<file path="config.mk">
export PLATFORM = ihp-sg13g2
export DESIGN_NAME = fsm_dispatcher
export DESIGN_NICKNAME = d
export VERILOG_FILES = /design/src/rtl/fsm_dispatcher.sv
export SDC_FILE = /design/constraint.sdc
export NUM_CORES = 1
export LEC_CHECK = 0
export ABC_CLOCK_PERIOD_IN_PS = 1130
export BUFFER_PORTS_ARGS = -buffer_cell sg13g2_buf_2
export CAP_MARGIN = 10
export CORE_MARGIN = 20
export CORE_UTILIZATION = 48
export CTS_CLUSTER_SIZE = 8
export DETAILED_ROUTE_END_ITERATION = 10
export PLACE_DENSITY = 0.77
export SETUP_SLACK_MARGIN = 0.3
export SKIP_LAST_GASP = 1
export SLEW_MARGIN = 10
export SYNTH_ARGS = -nofsm -noshare
export SYNTH_HDL_FRONTEND = slang
export SYNTH_SLANG_ARGS = --single-unit
</file>
<file path="constraint.sdc">
create_clock -name clock -period 1.13 [get_ports clock]
set_input_delay 0.2825 -clock clock [delete_from_list [all_inputs] [get_ports clock]]
set_output_delay 0.2825 -clock clock [all_outputs]
set_load 0.05 [all_outputs]
</file>
<file path="src/rtl/fsm_dispatcher.sv">
// Instruction dispatcher: decodes one instruction at a time, starts the matching
// sub-FSM, grants it the shared bus and retires it on done or aborts on watchdog.
module fsm_dispatcher (
    input  logic        clock,
    input  logic        reset,
    input  logic        instr_valid,
    input  logic [15:0] instr,
    output logic        instr_ready,
    input  logic [2:0]  unit_done,
    output logic [2:0]  unit_start,
    output logic [2:0]  bus_grant,
    output logic [3:0]  opcode_out,
    output logic [5:0]  param1_out,
    output logic [5:0]  param2_out,
    output logic        instr_done,
    output logic        illegal,
    output logic        timeout,
    output logic [7:0]  retired_count,
    output logic        busy
);

    typedef enum logic [2:0] {
        IDLE   = 3'd0,
        DECODE = 3'd1,
        START  = 3'd2,
        WAIT   = 3'd3,
        RETIRE = 3'd4,
        ERR    = 3'd5
    } state_t;

    state_t      state_q, state_d;
    logic [2:0]  sel_q, sel_d;
    logic [4:0]  wdog_q, wdog_d;
    logic [3:0]  opcode_q, opcode_d;
    logic [5:0]  param1_q, param1_d;
    logic [5:0]  param2_q, param2_d;
    logic [7:0]  retired_q, retired_d;
    logic        timeout_q, timeout_d;
    logic        instr_ready_q, instr_ready_d;
    logic [2:0]  unit_start_q, unit_start_d;
    logic [2:0]  bus_grant_q, bus_grant_d;
    logic        instr_done_q, instr_done_d;
    logic        illegal_q, illegal_d;
    logic        busy_q, busy_d;

    always_ff @(posedge clock) begin
        if (reset) begin
            state_q       <= IDLE;
            sel_q         <= 3'd0;
            wdog_q        <= 5'd0;
            opcode_q      <= 4'd0;
            param1_q      <= 6'd0;
            param2_q      <= 6'd0;
            retired_q     <= 8'd0;
            timeout_q     <= 1'b0;
            instr_ready_q <= 1'b1;
            unit_start_q  <= 3'd0;
            bus_grant_q   <= 3'd0;
            instr_done_q  <= 1'b0;
            illegal_q     <= 1'b0;
            busy_q        <= 1'b0;
        end else begin
            state_q       <= state_d;
            sel_q         <= sel_d;
            wdog_q        <= wdog_d;
            opcode_q      <= opcode_d;
            param1_q      <= param1_d;
            param2_q      <= param2_d;
            retired_q     <= retired_d;
            timeout_q     <= timeout_d;
            instr_ready_q <= instr_ready_d;
            unit_start_q  <= unit_start_d;
            bus_grant_q   <= bus_grant_d;
            instr_done_q  <= instr_done_d;
            illegal_q     <= illegal_d;
            busy_q        <= busy_d;
        end
    end

    always_comb begin
        state_d   = state_q;
        sel_d     = sel_q;
        wdog_d    = wdog_q;
        opcode_d  = opcode_q;
        param1_d  = param1_q;
        param2_d  = param2_q;
        timeout_d = 1'b0;
        unique case (state_q)
            IDLE: begin
                if (instr_valid) begin
                    opcode_d = instr[15:12];
                    param1_d = instr[11:6];
                    param2_d = instr[5:0];
                    state_d  = DECODE;
                end
            end
            DECODE: begin
                if (!opcode_q[3]) begin
                    sel_d   = 3'b001;
                    state_d = START;
                end else if (opcode_q[3:2] == 2'b10) begin
                    sel_d   = 3'b010;
                    state_d = START;
                end else if (opcode_q[3:1] == 3'b110) begin
                    sel_d   = 3'b100;
                    state_d = START;
                end else if (opcode_q == 4'b1110) begin
                    sel_d   = 3'b000;
                    state_d = RETIRE;
                end else begin
                    sel_d   = 3'b000;
                    state_d = ERR;
                end
            end
            START: begin
                wdog_d  = 5'd0;
                state_d = WAIT;
            end
            // Done from the selected unit wins over a watchdog expiry in the same cycle.
            WAIT: begin
                if ((unit_done & sel_q) != 3'd0) begin
                    state_d = RETIRE;
                end else if (wdog_q == 5'd31) begin
                    timeout_d = 1'b1;
                    state_d   = IDLE;
                end else begin
                    wdog_d = wdog_q + 5'd1;
                end
            end
            RETIRE:  state_d = IDLE;
            ERR:     state_d = IDLE;
            default: state_d = IDLE;
        endcase
    end

    // Outputs are decoded from the next state so each register lines up with its state.
    always_comb begin
        instr_ready_d = (state_d == IDLE);
        busy_d        = (state_d != IDLE);
        unit_start_d  = (state_d == START) ? sel_d : 3'd0;
        bus_grant_d   = (state_d == START || state_d == WAIT) ? sel_d : 3'd0;
        instr_done_d  = (state_d == RETIRE);
        illegal_d     = (state_d == ERR);
        retired_d     = retired_q + {7'd0, (state_d == RETIRE)};
    end

    assign instr_ready   = instr_ready_q;
    assign unit_start    = unit_start_q;
    assign bus_grant     = bus_grant_q;
    assign opcode_out    = opcode_q;
    assign param1_out    = param1_q;
    assign param2_out    = param2_q;
    assign instr_done    = instr_done_q;
    assign illegal       = illegal_q;
    assign timeout       = timeout_q;
    assign retired_count = retired_q;
    assign busy          = busy_q;

endmodule

</file>
==> results of run 1 <==
-- placed cells by master (no fill, tap or decap), drive strengths merged --
cell / netlist / routed
buf: 11 / 157
tiehi: 1 / 46
dfrbpq: 46 / 46
nand2: 43 / 43
a21oi: 32 / 32
nor2: 19 / 19
nor3: 9 / 9
inv: 6 / 8
nand3: 7 / 7
nor2b: 7 / 7
nor4: 6 / 6
mux2: 5 / 5
nand2b: 5 / 5
nand4: 4 / 4
o21ai: 4 / 4
a21o: 3 / 3
or2: 3 / 3
nand3b: 2 / 2
or4: 2 / 2
xnor2: 2 / 2
and3: 2 / 2
or3: 2 / 2
and2: 2 / 2
a22oi: 1 / 1
xor2: 1 / 1
-- critical path: stages, from the launching register on --
cell	delay, ns
dfrbpq_2	0.20
nand2b_2	0.10
buf_1	0.10
nor3_2	0.06
nor4_2	0.21
nand4_1	0.19
mux2_1	0.17
-- timing repair --
action                                  CTS  global route
pin swaps                                30            19
resized for setup                       142            55
hold buffers                              0             0
setup buffers                            32            20
endpoints found under the setup margin   81            81
endpoints found under the hold margin     0             0
-- flip-flops by register name (all words and copies together), names as in the netlist, 3 cells and up --
signal,count
retired_count,8
state_q,3
opcode_out,4
sel_q,3
param2_out,6
bus_grant,3
unit_start,3
param1_out,6
wdog_q,5
-- cells by family after synthesis --
group | synth area share (%)
simple gates | 25.5
flops | 57.8
compound gates | 9.63
xor+xnor | 1.12
mux | 2.33
buf+inv | 3.40
other cells | 0.186
-- routing by layer --
| metal | vias up | wire length [microns] |
|---|---|---|
| Metal5 | - | 0 |
| Metal4 | 0 | 883 |
| Metal3 | 125 | 4280 |
| Metal2 | 1072 | 6110 |
| Metal1 | 1139 | - |
-- path summary, 6_finish.rpt --
path                                 start                to  slack (ns)  cells past startpoint
worst min-delay path              instr[1]     param2_out[1]        0.21                      3
worst max-delay path            state_q[2]  retired_count[4]      -0.003                      6
worst min register to register   wdog_q[0]         wdog_q[0]        0.32                      2
worst max register to register  state_q[2]  retired_count[4]      -0.003                      6
-- area by class of cell --
type / count / area, sq um
sequential: 46 / 2320
timing repair buffer: 143 / 2000
multi-input combinational: 161 / 1860
fill: 239 / 1070
tie: 46 / 334
clock buffer: 14 / 167
inverter: 6 / 47.2
clock inverter: 2 / 10.9
-- power groups by stage --
stage          sequential [mW]  combinational [mW]  clock [mW]
2_1_floorplan             2.45               0.194           0
3_3_place_gp              2.36               0.418           0
3_5_place_dp              2.36               0.425           0
4_1_cts                   2.34               0.628       0.740
5_1_grt                   2.36               0.806       0.823
6_report                  2.36               0.763       0.744
-- per-stage QoR --
step | util [%] | cell area, sq um | hold WS (ns) | std cells
final | 86.3 | 6740 | 0.214 | 418
after global routing | 86.3 | 6740 | 0.184 | 418
after CTS | 80.4 | 6280 | 0.206 | 398
after detailed placement | 64.2 | 5010 | 0.290 | 350
after global placement | 64.2 | 5010 | 0.279 | 350
after floorplan | - | 4330 | 0.272 | 270
==> metrics.csv, run 1 <==
metric,value,unit
cp-start-kind,register,
ys_ff_latch,46,
drt-total-wl,11300,microns
p_int,3.03,mW
die_w,130,microns
nNetsFinal,435,
cp_max_fo,4,
hold_viol,0,
die_y,130,microns
hp-class,primary input to register,
grt_pass1_wl,15000,microns
synth_area,3900,sq um
finalSetupViolCount,1,
relSlewSlack,90.9,%
rows,23,
vias_per_cell,5.59,
grt_use_metal4,0,%
p_comb_share,19.7,%
pwr-share-clk,19.2,%
power.net_switching,0.837,mW
worstSetupEndpointType,register,
clock.fmax,0.883,GHz
tightestPinTransition,0.228,ns
root_buffer,buf_4,
status,"finished, violations left",
route.antenna.remaining_nets,0,
grt_setup_unrepaired,yes,
dpl_worst_slack,-0.0940,ns
synth_top_area_share,57.8,%
tapCellCount,0,
yosysMostFrequentCell,dfrbpq_1,
postSynthCellCount,225,
yosys_warnings,1,
drtIter0Drc,179,
synthDistinctLibCells,32,
violations,setup timing,
drcViolationCount,0,
synth_area_per_cell,17.3,sq um
power_density,574,nW/um^2
clockBufferDepth,2,
initial_core_util,50.0,%
crit_arrival,1.25,ns
period_needed,1.13,ns
synthTopCellsByCount,"46 x dfrbpq_1, 43 x nand2_1, 32 x a21oi_1, 19 x nor2_1, 9 x nor3_1",
diodes,0,
grt-busiest-layer,Metal2,
drt-wirelength-per-cell,27.0,microns
p_leak,144,nW
metal3_usage,11.4,%
syn2layout_area_growth,72.7,%
cts_tree,built,
drv_fanout,0,
drv_slew,0,
clock_latency,0.24,ns
tns,-0.00307,ns
grt_usage,7.92,%
totalPowerFinal,3.87,mW
clock-sinks,46,
drive_above_1_share,49.5,%
setup_ws,-0.00307,ns
grt_max_degree,9,
fin_skew,0.00699,ns
gp_congestion,0.536,
synth-seq-area-share,57.8,%
synth_top_area_cell,dfrbpq_1,
io_pins,57,
yosys_most_used_dff,dfrbpq_1,
vdd_drop_max,6.74,mV
power_frac_seq,61.0,%
first_pass_iters,4,
p_sw_share,21.7,%
dp.final_hpwl,6100,microns
period_share,100,%
portBuffers,56,
via_count,2336,
htreeDepth,3,
maxCapViolCount,0,
synthTopCellsByArea,"dfrbpq_1 58%, nand2_1 8.0%, a21oi_1 7.4%",
numCtsBuffers,9,
critPathKind,register to register,
grt.overflow.total,0,
grt_pass1_vias,2218,
design.core.area,7800,sq um
cts.clk_slew.worst_paths,0.05,ns
dieArea,16900,sq um
metal2_usage,21.7,%
crit_required,1.25,ns
antenna_found_initial,0,
Power figures use the tool's default switching activity.
==> run 2, diff against run 1 <==
- GPL_TIMING_DRIVEN: unset -> 0
- SKIP_CTS_REPAIR_TIMING: unset -> 1
==> run 2 against run 1 <==
- the flow still finishes with violations (setup timing)
- global-route usage decreased by 1.4 points
- count of clock-buffer cells in the layout unchanged
- combinational power increased by 7.2%
- sequential share of layout area decreased by 0.18 points
- final area decreased by 0.11%
- non-clock buffer count decreased by 8
- sequential cell count unchanged
- maximum frequency decreased by 2.6%
- worst hold slack improved by 0.0080 ns
- setup slack got worse by 0.030 ns
- critical path type unchanged
==> metrics.csv, run 2 (synthesized netlist as in run 1, its figures left out) <==
metric,value,unit
period_share,103,%
numCtsBuffers,9,
initial_core_util,50.0,%
root_buffer,buf_4,
drv_slew,0,
grt_pass1_vias,1989,
antenna_found_initial,0,
pwr-share-clk,18.7,%
hold_viol,0,
drt-wirelength-per-cell,25.4,microns
cp_max_fo,6,
status,"finished, violations left",
vias_per_cell,5.49,
fin_skew,0.00986,ns
tapCellCount,0,
worstSetupEndpointType,register,
metal4_length,559,microns
final_cell_mix,"55 x buf_1, 46 x tiehi, 43 x buf_8",
design.core.area,7800,sq um
portBuffers,55,
die_y,130,microns
drcViolationCount,0,
vdd_drop_max,11.3,mV
io_pins,57,
power_density,580,nW/um^2
cts_tree,built,
p_int,3.08,mW
grt_usage,6.56,%
grt_setup_unrepaired,yes,
p_comb_share,21.0,%
tightestPinTransition,0.258,ns
p_leak,144,nW
drv_fanout,0,
power.net_switching,0.819,mW
crit_required,1.24,ns
clock.fmax,0.860,GHz
tns,-0.0640,ns
drtIter0Drc,119,
htreeDepth,3,
power_frac_seq,60.3,%
gp_congestion,0.541,
metal2_length,5680,microns
final_common_cell,buf_1,
nNetsFinal,427,
route.antenna.remaining_nets,0,
diodes,0,
route.metal3.wl,4150,microns
finalSetupViolCount,5,
drive_above_1_share,45.9,%
drt-total-wl,10400,microns
maxCapViolCount,0,
rows,23,
cp-start-kind,register,
violations,setup timing,
cts.clk_slew.worst_paths,0.05,ns
fillCellCount,248,
dp.final_hpwl,6230,microns
first_pass_iters,4,
totalPowerFinal,3.90,mW
grt_max_degree,9,
setup_ws,-0.0329,ns
dpl_worst_slack,-0.432,ns
hp-class,primary input to register,
largest_reg_flops,8,
clockBufferDepth,2,
critPathKind,register to register,
clock_latency,0.23,ns
crit_arrival,1.27,ns
die_w,130,microns
clock-sinks,46,
grt_pass1_wl,12500,microns
grt.overflow.total,0,
period_needed,1.16,ns
via_count,2249,
dieArea,16900,sq um
relSlewSlack,89.7,%
syn2layout_area_growth,72.5,%
p_sw_share,21.0,%
==> run 2: metal layers <==
| metal | track usage (%) | vias to the layer above | share of wire, % |
|---|---|---|---|
| Metal5 | 0 | - | 0.21 |
| Metal3 | 10.6 | 99 | 40 |
| Metal4 | 0 | 5 | 5.4 |
| Metal1 | - | 1119 | - |
| Metal2 | 16.4 | 1026 | 55 |
==> run 2: layout make-up <==
class                   count  area [sq um]  area share (%)
multi-input cells         161          1800            26.8
tie cells                  46           334            4.96
inverters                   6          45.4           0.674
clock buffers              14           167            2.48
plain buffers              11           185            2.75
repair buffers            124          1880            27.9
clock inverters             2          10.9           0.162
flip-flops and latches     46          2300            34.2
==> run 2: worst paths after layout <==
check	startpoint	to	slack [ns]	cells past startpoint
worst max register to register	opcode_out[3]	retired_count[4]	-0.03	5
worst min register to register	wdog_q[0]	wdog_q[0]	0.31	2
worst min-delay path	instr[13]	opcode_out[1]	0.22	3
worst max-delay path	opcode_out[3]	retired_count[4]	-0.03	5
==> run 2: worst max-delay path, stage by stage (launching register included) <==
cell and delay (ns):
dfrbpq_2 0.23, nand3_1 0.15, nor2b_2 0.14, nor4_2 0.16, nand4_1 0.18, mux2_1 0.18
==> run 2: per-stage QoR <==
step           cell area (sq um)  utilization (%)  instances  hold slack (ns)
2_1_floorplan               4330                -        270            0.272
3_3_place_gp                4830             61.9        325            0.285
3_5_place_dp                4900             62.7        334            0.291
4_1_cts                     5070             65.0        350            0.202
5_1_grt                     6730             86.2        410            0.204
6_report                    6730             86.2        410            0.222
==> run 2: power groups by stage <==
stage / combinational, mW / clock [mW] / sequential [mW]
CTS: 0.422 / 0.733 / 2.33
global route: 0.862 / 0.810 / 2.35
floorplan: 0.194 / 0 / 2.45
global placement: 0.404 / 0 / 2.36
detailed placement: 0.421 / 0 / 2.36
finish: 0.818 / 0.731 / 2.35
